==> config.mk <==
export PLATFORM = asap7
export DESIGN_NAME = mult_unit
export DESIGN_NICKNAME = d
export VERILOG_FILES = /design/src/rtl/mult_pkg.sv /design/src/rtl/mult_unit_booth_step.sv /design/src/rtl/mult_unit.sv
export SDC_FILE = /design/constraint.sdc
export NUM_CORES = 1
export LEC_CHECK = 0
export ABC_AREA = 1
export BUFFER_PORTS_ARGS = -buffer_cell BUFx2_ASAP7_75t_R
export CORE_MARGIN = 2
export CORE_UTILIZATION = 35
export CORNER = BC
export CTS_CLUSTER_DIAMETER = 30
export DETAILED_ROUTE_END_ITERATION = 7
export GPL_TIMING_DRIVEN = 0
export SLEW_MARGIN = 5
export SYNTH_ARGS = -nofsm -noshare
export SYNTH_HDL_FRONTEND = slang
export SYNTH_HIERARCHICAL = 1
export SYNTH_MINIMUM_KEEP_SIZE = 0
export SYNTH_SLANG_ARGS = --single-unit
==> constraint.sdc <==
# times in ps, capacitances in fF
create_clock -name clk -period 411 [get_ports clk]
set_input_delay 0 -clock clk [delete_from_list [all_inputs] [get_ports clk]]
set_output_delay 0 -clock clk [all_outputs]
set_load 0.5 [all_outputs]
==> src/rtl/mult_pkg.sv <==
// ---------------------------------------------------------------------------
// mult_pkg -- shared definitions for the multicycle Booth multiplier.
//
// Contents:
//   MULT_WIDTH     default operand width (product is 2*MULT_WIDTH)
//   MULT_STEPS     Booth iterations per multiply (one per operand bit)
//   cnt_width()    width of the step counter for a given step count
//   mult_state_e   controller states IDLE / RUN / DONE
//   booth_op_e     action chosen by one radix-2 Booth iteration
// ---------------------------------------------------------------------------
package mult_pkg;

  localparam int MULT_WIDTH = 32;
  localparam int MULT_STEPS = MULT_WIDTH;

  // One spare bit above $clog2 so the counter can hold the step count itself.
  function automatic int cnt_width(input int steps);
    return $clog2(steps) + 1;
  endfunction

  typedef enum logic [1:0] {
    ST_IDLE = 2'd0,
    ST_RUN  = 2'd1,
    ST_DONE = 2'd2
  } mult_state_e;

  typedef enum logic [1:0] {
    BOOTH_NOP = 2'd0,
    BOOTH_ADD = 2'd1,
    BOOTH_SUB = 2'd2
  } booth_op_e;

endpackage : mult_pkg

==> src/rtl/mult_unit_booth_step.sv <==
// ---------------------------------------------------------------------------
// booth_step -- one combinational radix-2 Booth iteration.
//
// Looks at {q[0], q_m1}, adds or subtracts the multiplicand into the
// WIDTH+1-bit accumulator, then arithmetic-shifts {acc, q, q_m1} right by one.
//
// Ports:
//   acc        in  WIDTH+1  partial-product accumulator (two's complement)
//   q          in  WIDTH    multiplier / low product bits
//   q_m1       in  1        bit shifted out of q on the previous iteration
//   m          in  WIDTH+1  sign-extended multiplicand
//   acc_next   out WIDTH+1  accumulator after add/sub and shift
//   q_next     out WIDTH    q after shift
//   q_m1_next  out 1        new q_m1 (old q[0])
// ---------------------------------------------------------------------------
module booth_step
  import mult_pkg::*;
#(
  parameter int WIDTH = MULT_WIDTH
) (
  input  logic [WIDTH:0]   acc,
  input  logic [WIDTH-1:0] q,
  input  logic             q_m1,
  input  logic [WIDTH:0]   m,
  output logic [WIDTH:0]   acc_next,
  output logic [WIDTH-1:0] q_next,
  output logic             q_m1_next
);

  booth_op_e        op;
  logic [WIDTH:0]   sum;

  // NOTE: every signal written in always_comb gets a default first, so no
  // path through the block leaves it unassigned and no latch is inferred.
  always_comb begin
    op  = BOOTH_NOP;
    sum = acc;
    unique case ({q[0], q_m1})
      2'b01:   op = BOOTH_ADD;
      2'b10:   op = BOOTH_SUB;
      default: op = BOOTH_NOP;
    endcase
    case (op)
      BOOTH_ADD: sum = acc + m;
      BOOTH_SUB: sum = acc - m;
      default:   sum = acc;
    endcase
  end

  // Arithmetic right shift of the {sum, q, q_m1} chain: sign bit replicated
  // at the top, the LSB of sum moves into q, q[0] becomes the new q_m1.
  assign acc_next  = {sum[WIDTH], sum[WIDTH:1]};
  assign q_next    = {sum[0], q[WIDTH-1:1]};
  assign q_m1_next = q[0];

endmodule : booth_step

==> src/rtl/mult_unit.sv <==
// ---------------------------------------------------------------------------
// mult_unit -- multicycle signed WIDTH x WIDTH multiplier (MULT instruction).
//
// Responder side of the control unit's mult_control / mult_end handshake.
// A start in IDLE captures A and B; WIDTH radix-2 Booth iterations follow,
// one per clock; the 2*WIDTH product lands on HI/LO and mult_end pulses for
// one cycle. mult_control is ignored outside IDLE.
//
// Build option:
//   MULT_ZERO_BYPASS_EN  when defined, a start with A==0 or B==0 skips the
//                        Booth iterations and goes straight to DONE with
//                        HI=LO=0.
//
// Ports:
//   clk           in   1      system clock, rising edge
//   reset         in   1      synchronous, active-high
//   mult_control  in   1      start request, sampled only in IDLE
//   A             in   WIDTH  multiplicand, two's complement
//   B             in   WIDTH  multiplier, two's complement
//   HI            out  WIDTH  upper half of the last product
//   LO            out  WIDTH  lower half of the last product
//   mult_end      out  1      one-cycle done pulse; HI/LO valid while high
//   busy          out  1      high from accepted start until back in IDLE
// ---------------------------------------------------------------------------
module mult_unit
  import mult_pkg::*;
#(
  parameter int WIDTH = MULT_STEPS
) (
  input  logic             clk,
  input  logic             reset,
  input  logic             mult_control,
  input  logic [WIDTH-1:0] A,
  input  logic [WIDTH-1:0] B,
  output logic [WIDTH-1:0] HI,
  output logic [WIDTH-1:0] LO,
  output logic             mult_end,
  output logic             busy
);

  localparam int               CNT_W     = cnt_width(WIDTH);
  localparam logic [CNT_W-1:0] LAST_STEP = CNT_W'(WIDTH - 1);

  mult_state_e state, state_next;

  // Working registers. acc is one bit wider than the operands so that
  // subtracting M = -2^(WIDTH-1) cannot overflow the accumulator.
  logic [WIDTH:0]   acc;
  logic [WIDTH:0]   m;
  logic [WIDTH-1:0] q;
  logic             q_m1;
  logic [CNT_W-1:0] step_cnt;

  logic [WIDTH:0]   acc_next;
  logic [WIDTH-1:0] q_next;
  logic             q_m1_next;

  logic             zero_op;
  logic             last_step;

`ifdef MULT_ZERO_BYPASS_EN
  assign zero_op = (A == '0) || (B == '0);
`else
  assign zero_op = 1'b0;
`endif

  assign last_step = (state == ST_RUN) && (step_cnt == LAST_STEP);

  booth_step #(
    .WIDTH (WIDTH)
  ) u_booth_step (
    .acc       (acc),
    .q         (q),
    .q_m1      (q_m1),
    .m         (m),
    .acc_next  (acc_next),
    .q_next    (q_next),
    .q_m1_next (q_m1_next)
  );

  // ---------------------------------------------------------------- FSM ----
  // NOTE: sequential state uses non-blocking assignments so every register
  // samples the pre-edge values, independent of statement order.
  always_ff @(posedge clk) begin
    if (reset) state <= ST_IDLE;
    else       state <= state_next;
  end

  always_comb begin
    state_next = state;
    case (state)
      ST_IDLE: if (mult_control) state_next = zero_op ? ST_DONE : ST_RUN;
      ST_RUN:  if (last_step)    state_next = ST_DONE;
      ST_DONE:                   state_next = ST_IDLE;
      default:                   state_next = ST_IDLE;
    endcase
  end

  // ----------------------------------------------------------- datapath ----
  // NOTE: the working registers are reset alongside HI/LO even though every
  // start reloads them; this keeps them out of X after reset and costs only
  // a synchronous clear on plain flops (there is no memory array here).
  always_ff @(posedge clk) begin
    if (reset) begin
      acc      <= '0;
      m        <= '0;
      q        <= '0;
      q_m1     <= 1'b0;
      step_cnt <= '0;
      HI       <= '0;
      LO       <= '0;
    end else begin
      case (state)
        ST_IDLE: begin
          if (mult_control) begin
            m        <= {A[WIDTH-1], A};
            q        <= B;
            q_m1     <= 1'b0;
            acc      <= '0;
            step_cnt <= '0;
            if (zero_op) begin
              HI <= '0;
              LO <= '0;
            end
          end
        end
        ST_RUN: begin
          acc      <= acc_next;
          q        <= q_next;
          q_m1     <= q_m1_next;
          step_cnt <= step_cnt + CNT_W'(1);
          // The final iteration's result goes straight to HI/LO so the
          // product is visible in the same cycle mult_end rises.
          if (last_step) begin
            HI <= acc_next[WIDTH-1:0];
            LO <= q_next;
          end
        end
        default: ;
      endcase
    end
  end

  assign mult_end = (state == ST_DONE);
  assign busy     = (state != ST_IDLE);

endmodule : mult_unit
After elaboration in Yosys (flattened, before gate mapping):

Cells that the tools add are included.

* $add $sub $neg: 3
* equal/unequal tests: 9
* multiplexer cells: 13
* reduce and logical (&&, ||, !) cells: 8

Operators with widths (number)
* $pmux 33 s2: 2
* $pmux 32 s2: 1
* $add 33x33->33: 1
* $mux 33: 1
* $sub 33x33->33: 1
* $mux 32: 1
* $pmux 6 s2: 1
* $pmux 2 s2: 2
* $reduce_and 2->1: 4
* $add 6x1->6 const B: 1
* $eq 2x1->1 const B: 3
* $eq 2x2->1 const B: 3
* $eq 6x5->1 const B: 1
* $mux 6: 1
* $mux 2: 2
* $ne 2x2->1 const B: 2
* $reduce_bool 2->1: 2
* $logic_not 2->1: 1
* $pmux 1 s2: 1
* $logic_and 1x1->1: 1
* $mux 1: 1

* bits in registers: 170
* bits of input ports: 67
* output and inout bits: 66
* word-level logic and storage cells: 41

Logic depth before layout (Yosys ltp):

Gate-level depths: netlist (run 1).

* depth after elaboration: 5
* depth in mapped cells: 24
* mapped depth without buffers: 22

Modules after synthesis:

Netlist (run 1), hierarchy kept.

By module, submodules not included
* mult_unit: times used 1, cells an instance 898, area an instance 120.285 um2, sequential area each 49.572 um2
* booth_step: times used 1, cells an instance 981, area an instance 93.910 um2, sequential area each 0.000 um2

Worst setup path before layout (run 1):

OpenSTA, ideal clock, no wires.

* path kind: register to register
* from: register m[0]
* to: register acc[32]
* arrival time: 368.2 ps
* slack: 27.7 ps
* cell stages (with the launch flop): 21
* period minus slack after synthesis: 383.3 ps
* cells stage by stage: DFFHQNx1 -> INVx1 -> NOR2x2 -> NAND2x2 -> NOR2x2 -> AOI21x1 -> XNOR2x2 -> NOR2x2 -> NOR2x2 -> NAND3x1 -> NOR2x1 -> NAND2x1 -> NAND2x2 -> INVx1 -> NOR2x1 -> OAI21x1 -> NAND2x1 -> AOI21x1 -> BUFx2 -> AOI22x1 -> NOR2x1

* longest elaborated chain between the ends: 3

RTL lines
* start, declared: line mult_unit.sv:49 `logic [WIDTH:0] m;`
* start signal, assigned: line mult_unit.sv:116 `m <= {A[WIDTH-1], A};`
* $sub 33x33->33 / $add 33x33->33 (equally long branches): line mult_unit_booth_step.sv:45, mult_unit_booth_step.sv:44
* $pmux 33 s2 *: line mult_unit_booth_step.sv:43 `case (op)`
* net acc_next[31]: line mult_unit.sv:54 `logic [WIDTH:0] acc_next;`
* $pmux 33 s2 *: line mult_unit.sv:113 `case (state)`
* end signal, assigned: line mult_unit.sv:128 `acc <= acc_next;`
* end, declared: line mult_unit.sv:48 `logic [WIDTH:0] acc;`

Mark *: on every way through the listed nets, which the timed path passes. The rest lies on a longest branch.
A chain may end at the register's enable or synchronous reset.

Worst setup path in the final report (run 1):

* from: register m[9]
* to: register acc[32]

The elaborated chain is that of the path after synthesis.

==> impl_metrics.env, run 1 <==
export IMPL_seq_area_frac_synth=0.231
export IMPL_drtIter0Drc=231
export IMPL_max_cap_violations=0
export IMPL_endpoint_kind="register"
export IMPL_syn_area_per_cell_sq_um=0.114
export IMPL_cts_max_level=4
export IMPL_fin_crit_ps=395
export IMPL_placed_cell_area_sq_um=229
export IMPL_cp_top_family="simple AND/OR/NAND/NOR gates"
export IMPL_worst_slew_pin_slew_ps=69.3
export IMPL_seq_power_share=0.299
export IMPL_rows=91
export IMPL_critPathMaxStageDelay_ps=35
export IMPL_core_area_sq_um=606
export IMPL_layout_drive_gt1_share=0.345
export IMPL_synth_area_leaders="DFFHQNx1, AOI21x1, OAI21x1"
export IMPL_cts_max_path_buffers=2
export IMPL_multi_input_area_sq_um=139
export IMPL_required_ps=460
export IMPL_synth_cell_types=33
export IMPL_grtUsageTotal=0.0742
export IMPL_cts_sinks=170
export IMPL_crit_top_cell="NOR2x1"
export IMPL_setup_viol=0
export IMPL_final_util=0.435
export IMPL_startpoint_type="register"
export IMPL_postSynthCellCount=1879
export IMPL_fin_crit_sh=0.960
export IMPL_slew_headroom=0.783
export IMPL_synth_area_leader_cell="DFFHQNx1"
export IMPL_finClkSkew_ps=10.0
export IMPL_routabilityCongestion=0.596
export IMPL_numPortBuffers=131
export IMPL_io_pins=133
export IMPL_cp_num_buf_inv=5
export IMPL_wire_per_inst_microns=1.96
export IMPL_fin_cells=2556
export IMPL_synthesis_nets=1947
export IMPL_power_density_mw_per_mm2=8320
export IMPL_critical_path_max_fanout=5
export IMPL_hold_class="primary input to register"
export IMPL_route_detailed_drc=0
export IMPL_viasPerCell=6.42
export IMPL_dr_total_vias=16400
export IMPL_path_cells="INVx1 > BUFx3 > NOR2x1 > NAND2x1 > INVx1 > NAND2x2 > OAI21x1 > BUFx6f > AOI21x1 > OAI21x1 > NAND2x2 > NOR2x1 > NAND2x2 > NOR2x1 > NAND2x1 > NOR2x1 > OAI21x1 > NAND2x1 > AOI21x1 > BUFx2 > AOI22x1 > NOR2x1"
export IMPL_yosys_area_top_type_share=0.231
export IMPL_final_net_count=2429
export IMPL_whs_ps=6.94
export IMPL_num_antenna_cells=0
export IMPL_place_inst=2192
export IMPL_maxSlewViolCount=0
export IMPL_p_int_mw=1.43
export IMPL_worstSetupPathType="register to register"
export IMPL_cpMaxStageDelayCell="DFFHQNx1"
export IMPL_finalHoldViolCount=0
export IMPL_comb_power_share=0.320
export IMPL_ant_nets=0
export IMPL_synth_area_sq_um=214
export IMPL_final_cell_mix="BUFx2, INVx1, AOI21x1"
export IMPL_die_area_sq_um=826
export IMPL_final_common_cell="BUFx2"
export IMPL_area_sequential_sq_um=49.6
export IMPL_switching_share=0.348
export IMPL_ir_worst_vdd_uv=4570
export IMPL_outcome="finished clean"
export IMPL_grt_overflow=0
export IMPL_cts_root_buf="BUFx8"
export IMPL_clk_latency_ps=66
export IMPL_grt_max_degree=19
export IMPL_cts_tree="done"
export IMPL_syn_to_final_growth_pct=23.2
export IMPL_cts_buffers_inserted=17
export IMPL_ys_ff_latch=170
export IMPL_worstPathArrival_ps=444
export IMPL_p_sw_uw=764
export IMPL_leakagePower_nw=171
export IMPL_grt_pass1_vias=15500
export IMPL_wirelength_mm=5.02
export IMPL_fmaxAchievable_mhz=2530
export IMPL_die_height_microns=28.7
export IMPL_grt_pass1_wl_mm=7.93
export IMPL_fin_area_sq_um=264
export IMPL_dp_hpwl_mm=4.15
export IMPL_finalSetupTns_ps=0
export IMPL_start_util=0.353
export IMPL_path_clk_slew_ps=13
export IMPL_pwr_share_clk=0.380
export IMPL_ys_warn_count=33
export IMPL_rsz0062_at_grt="false"
export IMPL_dieWidth_microns=28.7
export IMPL_drtPass1Iterations=4
export IMPL_fill_cells=3087
## per-stage QoR
step	power, mW	worst slack (ps)
3_5_place_dp	1.29	-17.2
2_1_floorplan	1.22	27.7
4_1_cts	2.20	0.890
5_1_grt	2.26	0.831
3_3_place_gp	1.29	-16.7
6_report	2.20	16.4
## cells by family after synthesis
logic type,count (synthesis),synth area share
xor gates and xnor gates,43,0.0326
AOI/OAI and AO/OA,599,0.323
DFF,170,0.231
buffers and inverters,471,0.121
and+or+nand+nor,594,0.291
adders and majority gates,2,0.00157
## cells in the mapped netlist (all sizes together)
| cell type | count |
|---|---|
| MAJ | 1 |
| AO22 | 1 |
| OAI21 | 199 |
| OA21 | 75 |
| BUF | 126 |
| AOI21 | 219 |
| NAND3 | 99 |
| NOR3 | 17 |
| AOI22 | 55 |
| XNOR2 | 9 |
| AO21 | 48 |
| AND2 | 35 |
| OR4 | 2 |
| AND3 | 9 |
| OR5 | 1 |
| AOI211 | 2 |
| INV | 345 |
| XOR2 | 34 |
| DFFHQN | 170 |
| FA | 1 |
| NAND2 | 221 |
| NOR2 | 210 |
## state kept, by name, indices dropped and copies added (netlist names)
name,flops
acc,33
HI,32
LO,32
m,32
q,32
step_cnt,6
state,2
q_m1,1
## layer usage
metal,wire length [microns],GRT usage,share of wire
M7,0,0,0
M3,2460,0.153,0.49
M5,92,0.0150,0.018
M4,311,0.0170,0.062
M2,2150,0.174,0.43
M6,0,0,0
## final cells by class
| class | instances | area share |
|---|---|---|
| Tap cell | 182 | 0.0201 |
| Buffer | 126 | 0.0413 |
| Multi-Input combinational cell | 1238 | 0.528 |
| Timing Repair Buffer | 463 | 0.129 |
| Clock buffer | 20 | 0.0251 |
| Inverter | 345 | 0.0577 |
| Clock inverter | 12 | 0.0110 |
| Sequential cell | 170 | 0.188 |
## path summary, 6_finish.rpt
path / cells past startpoint / to / slack (ps) / from
hold / removal: 7 / m[29] / 7 / A[29]
setup reg to reg: 22 / acc[32] / 16 / m[9]
setup / recovery: 22 / acc[32] / 16 / m[9]
hold reg to reg: 3 / LO[21] / 44 / LO[21]
## worst register-to-register path, stage delays in order (launching register included)
cell and delay [ps]:
DFFHQNx1 35, INVx1 10, BUFx3 18, NOR2x1 16, NAND2x1 21, INVx1 22, NAND2x2 19, OAI21x1 12
BUFx6f 17, AOI21x1 12, OAI21x1 16, NAND2x2 25, NOR2x1 21, NAND2x2 18, NOR2x1 17, NAND2x1 15
NOR2x1 10, OAI21x1 11, NAND2x1 9, AOI21x1 19, BUFx2 20, AOI22x1 9, NOR2x1 9
## power by group through the flow
| stage | clock [mW] | sequential, mW | combinational (mW) |
|---|---|---|---|
| after floorplan | 0 | 0.676 | 0.545 |
| after global placement | 0 | 0.676 | 0.612 |
| after detailed placement | 0 | 0.676 | 0.618 |
| after CTS | 0.842 | 0.658 | 0.696 |
| after global routing | 0.868 | 0.657 | 0.737 |
| final | 0.835 | 0.657 | 0.704 |
## repair_timing
item | CTS | global route
gates resized for setup | 5 | 17
setup buffers | 5 | 9
endpoints found under the hold margin | 109 | 0
hold buffers | 318 | 0
pin swaps | 2 | 8
setup endpoints to repair | 7 | 5
Power figures use the tool's default switching activity.
==> run 2: changes to the inputs <==
Settings changed: CORE_ASPECT_RATIO from default to 1.2, MAX_ROUTING_LAYER from default to M5.
==> impl_metrics.env, run 2 (same netlist as run 1, synthesis figures left out) <==
export IMPL_routabilityCongestion=0.657
export IMPL_fmaxAchievable_mhz=2540
export IMPL_viasPerCell=6.37
export IMPL_dp_slack_ps=-23.8
export IMPL_numPortBuffers=131
export IMPL_setup_viol=0
export IMPL_core_area_sq_um=602
export IMPL_fin_cells=2567
export IMPL_whs_ps=2.17
export IMPL_final_cell_mix="BUFx2, INVx1, AOI21x1"
export IMPL_leakagePower_nw=170
export IMPL_final_util=0.436
export IMPL_rr_endpoint="acc[31]"
export IMPL_route_detailed_drc=0
export IMPL_worstPathArrival_ps=442
export IMPL_grt_pass1_wl_mm=7.94
export IMPL_regMostFlops="acc"
export IMPL_slew_headroom=0.792
export IMPL_finalHoldViolCount=0
export IMPL_start_util=0.356
export IMPL_drtIter0Drc=181
export IMPL_placed_cell_area_sq_um=230
export IMPL_cts_max_level=4
export IMPL_max_cap_violations=0
export IMPL_critical_path_max_fanout=5
export IMPL_grt_overflow=0
export IMPL_hp_start="B[27]"
export IMPL_cts_tree="done"
export IMPL_startpoint_type="register"
export IMPL_fin_ws_ps=17.1
export IMPL_clk_latency_ps=67
export IMPL_fin_crit_sh=0.958
export IMPL_reg2reg_slack_ps=17
export IMPL_finalSetupTns_ps=0
export IMPL_required_ps=460
export IMPL_dr_total_vias=16300
export IMPL_fill_cells=3197
export IMPL_final_net_count=2428
export IMPL_maxSlewViolCount=0
export IMPL_p_total_mw=2.14
export IMPL_layout_drive_gt1_share=0.344
export IMPL_hold_class="primary input to register"
export IMPL_ir_worst_vdd_uv=3550
export IMPL_endpoint_kind="register"
export IMPL_cts_buffers_inserted=17
export IMPL_finClkSkew_ps=11.7
export IMPL_outcome="finished clean"
export IMPL_final_common_cell="BUFx2"
export IMPL_critPathLaunch="m[9]"
export IMPL_whs_path_depth=7
export IMPL_die_area_sq_um=827
export IMPL_grt_pass1_vias=15600
export IMPL_largest_register_ffs=33
export IMPL_cts_max_path_buffers=2
export IMPL_cts_root_buf="BUFx8"
export IMPL_cts_sinks=170
export IMPL_io_pins=133
export IMPL_wire_per_inst_microns=1.96
export IMPL_fin_crit_ps=394
export IMPL_drtPass1Iterations=3
export IMPL_r2r_start="m[9]"
export IMPL_power_density_mw_per_mm2=8160
export IMPL_die_height_microns=31.1
export IMPL_path_clk_slew_ps=12
export IMPL_syn_to_final_growth_pct=22.4
export IMPL_dieWidth_microns=26.6
export IMPL_dp_hpwl_mm=4.17
export IMPL_area_sequential_sq_um=49.6
export IMPL_worstSetupPathType="register to register"
export IMPL_worst_slew_pin_slew_ps=66.6
export IMPL_grtUsageTotal=0.0969
export IMPL_reg2reg_depth=23
export IMPL_whs_endpoint="q[27]"
export IMPL_ant_nets=0
export IMPL_place_inst=2208
export IMPL_grt_max_degree=17
export IMPL_num_antenna_cells=0
export IMPL_fin_area_sq_um=262
export IMPL_wirelength_mm=5.03
export IMPL_rows=99
export IMPL_multi_input_area_sq_um=139
[run 2: layout make-up]
cell class                      count  area share
Multi-Input combinational cell   1238       0.531
Sequential cell                   170       0.189
Timing Repair Buffer              462       0.130
Inverter                          345      0.0582
Buffer                            126      0.0415
Clock buffer                       25      0.0271
Tap cell                          198      0.0220
Clock inverter                      3     0.00106
[run 2: worst max path at each step]
stage / to / slack (ps) / cells past startpoint
finish: acc[31] / 17 / 23
global placement: acc[32] / -21 / 21
CTS: acc[32] / 1 / 20
floorplan: acc[32] / 28 / 20
global route: HI[31] / -0.2 / 23
detailed placement: acc[32] / -24 / 21
[run 2: timing repair]
action,4_1_cts,5_1_grt
pin swaps,2,7
setup endpoints to repair,3,10
hold endpoints to repair,109,3
resized for setup,8,15
cloned,0,0
hold buffers,313,1
setup buffers,6,11
[run 2: layer usage]
metal	global-route usage	wire (microns)
M6	-	0
M4	0.0217	284
M7	-	0
M5	0.0153	125
M3	0.157	2520
M2	0.165	2100
[run 2: worst max-delay path, stage by stage (launching register included)]
cell	delay, ps
DFFHQNx1	34
INVx1	10
BUFx3	18
NOR2x1	14
NAND2x1	20
NOR2x1	22
INVx2	14
NOR2x2	15
NAND2x1	19
NAND2x1	14
NOR2x1	14
OAI21x1	15
NAND2x1	17
NOR2x1	14
NAND2x1	17
NOR2x1	20
NAND2x1	13
NOR2x1	11
OAI21x1	11
NAND2x1	9
AOI21x1	14
BUFx6f	17
AOI22x1	9
NOR2x1	9
[run 2: where the power goes]
group          internal (mW)  leakage, nW  switching [mW]
clock network          0.501         7.31           0.274
registers              0.652         27.8         0.00647
logic                  0.280          135           0.427
total                   1.43          170           0.707
==> run 3: changes to the inputs <==
Settings changed: MAX_ROUTING_LAYER M5 to default.
==> impl_metrics.env, run 3 (same netlist as run 1, synthesis figures left out) <==
export IMPL_outcome="finished clean"
export IMPL_final_cell_mix="BUFx2, INVx1, AOI21x1"
export IMPL_hold_class="primary input to register"
export IMPL_fin_area_sq_um=262
export IMPL_finClkSkew_ps=11.0
export IMPL_die_height_microns=31.1
export IMPL_dp_hpwl_mm=4.17
export IMPL_regMostFlops="acc"
export IMPL_fin_crit_sh=0.961
export IMPL_busiest_layer="M2"
export IMPL_critPathLaunch="m[9]"
export IMPL_layout_drive_gt1_share=0.344
export IMPL_p_total_mw=2.14
export IMPL_die_area_sq_um=827
export IMPL_wire_per_inst_microns=1.96
export IMPL_numPortBuffers=131
export IMPL_path_clk_slew_ps=11
export IMPL_power_density_mw_per_mm2=8160
export IMPL_routabilityCongestion=0.589
export IMPL_cts_max_path_buffers=2
export IMPL_final_net_count=2428
export IMPL_dp_slack_ps=-23.6
export IMPL_ir_worst_vdd_uv=3540
export IMPL_max_cap_violations=0
export IMPL_cts_buffers_inserted=17
export IMPL_fin_cells=2567
export IMPL_endpoint_kind="register"
export IMPL_clk_latency_ps=67
export IMPL_final_common_cell="BUFx2"
export IMPL_fill_cells=3187
export IMPL_start_util=0.356
export IMPL_m3_usage=0.156
export IMPL_cts_tree="done"
export IMPL_placed_cell_area_sq_um=230
export IMPL_grt_max_degree=17
export IMPL_startpoint_type="register"
export IMPL_cts_root_buf="BUFx8"
export IMPL_fmaxAchievable_mhz=2530
export IMPL_rows=99
export IMPL_fin_crit_ps=395
export IMPL_core_area_sq_um=602
export IMPL_syn_to_final_growth_pct=22.5
export IMPL_grt_pass1_wl_mm=7.95
export IMPL_maxSlewViolCount=0
export IMPL_cts_sinks=170
export IMPL_use_m4=0.0212
export IMPL_ant_nets=0
export IMPL_critical_path_max_fanout=5
export IMPL_route_detailed_drc=0
export IMPL_drtPass1Iterations=4
export IMPL_hp_start="B[27]"
export IMPL_dieWidth_microns=26.6
export IMPL_place_inst=2208
export IMPL_largest_register_ffs=33
export IMPL_dr_total_vias=16300
export IMPL_final_util=0.436
export IMPL_grtUsagem2=0.166
export IMPL_cts_max_level=4
export IMPL_io_pins=133
export IMPL_worstPathArrival_ps=444
export IMPL_required_ps=460
export IMPL_num_antenna_cells=0
export IMPL_setup_viol=0
export IMPL_grt_pass1_vias=15600
export IMPL_worstSetupPathType="register to register"
export IMPL_leakagePower_nw=171
export IMPL_grt_overflow=0
export IMPL_r2r_start="m[9]"
export IMPL_drtIter0Drc=161
export IMPL_finalHoldViolCount=0
export IMPL_grtUsageTotal=0.0744
export IMPL_wirelength_mm=5.02
export IMPL_slew_headroom=0.791
export IMPL_viasPerCell=6.35
export IMPL_fin_ws_ps=16.0
export IMPL_worst_slew_pin_slew_ps=66.7
run 3: cell types whose count changed in the layout (fill, tap and decap cells not counted):
cell	previous run	this run
BUFx3	35	33
NAND2x2	20	19
NAND2x1	201	202
BUFx6f	7	10
BUFx4f	2	1
NOR3x2	2	3
NOR3x1	15	14
run 3: worst max-delay path, cell delays in order (launching register included):
cell      delay [ps]
DFFHQNx1          34
INVx1             10
BUFx3             18
NOR2x1            16
NAND2x1           27
NOR2x1            20
NAND3x1           26
OAI21x1           19
XOR2x2            34
XNOR2x2           26
NOR2x1            13
NAND2x1           16
NOR2x1            19
NAND2x1           13
NOR2x1            10
OAI21x1           11
NAND2x1            9
AOI21x1           15
BUFx6f            17
AOI22x1            9
NOR2x1            10
run 3: layout make-up:
cell class	instances	area (sq um)	share of cell area
Sequential cell	170	49.6	0.189
Clock buffer	25	7.10	0.0271
Inverter	345	15.3	0.0582
Clock inverter	3	0.277	0.00106
Buffer	126	10.9	0.0416
Timing Repair Buffer	462	34.2	0.130
Multi-Input combinational cell	1238	139	0.531
Tap cell	198	5.77	0.0220
run 3: per-layer routing:
| metal | wire length [microns] | vias up |
|---|---|---|
| M1 | - | 6913 |
| M5 | 135 | 0 |
| M6 | 0 | 0 |
| M2 | 2090 | 8824 |
| M7 | 0 | - |
| M4 | 292 | 66 |
| M3 | 2510 | 498 |
run 3: final timing paths:
kind                            slack, ps  cells after the start      end
worst max-delay path                   16                     20  acc[31]
worst max register to register         16                     20  acc[31]
worst min-delay path                    3                      7    q[27]
worst min register to register         43                      3    LO[1]
run 3: where the power goes:
group          internal, mW  switching, mW
Clock                 0.500          0.273
Combinational         0.282          0.427
Sequential            0.652        0.00647
run 3: per-stage QoR:
step	setup TNS, ps	hold WS, ps
4_1_cts	0	0.261
6_report	0	2.53
2_1_floorplan	0	2.34
3_5_place_dp	-38.7	15.9
5_1_grt	-3.00	1.61
3_3_place_gp	-28.3	15.8
run 3: timing repair:
action / CTS / global route
setup buffers: 6 / 11
hold buffers: 313 / 1
pin swaps: 4 / 10
gates cloned: 0 / 0
gates resized for setup: 7 / 17
endpoints found under the hold margin: 109 / 3
setup endpoints to repair: 3 / 5
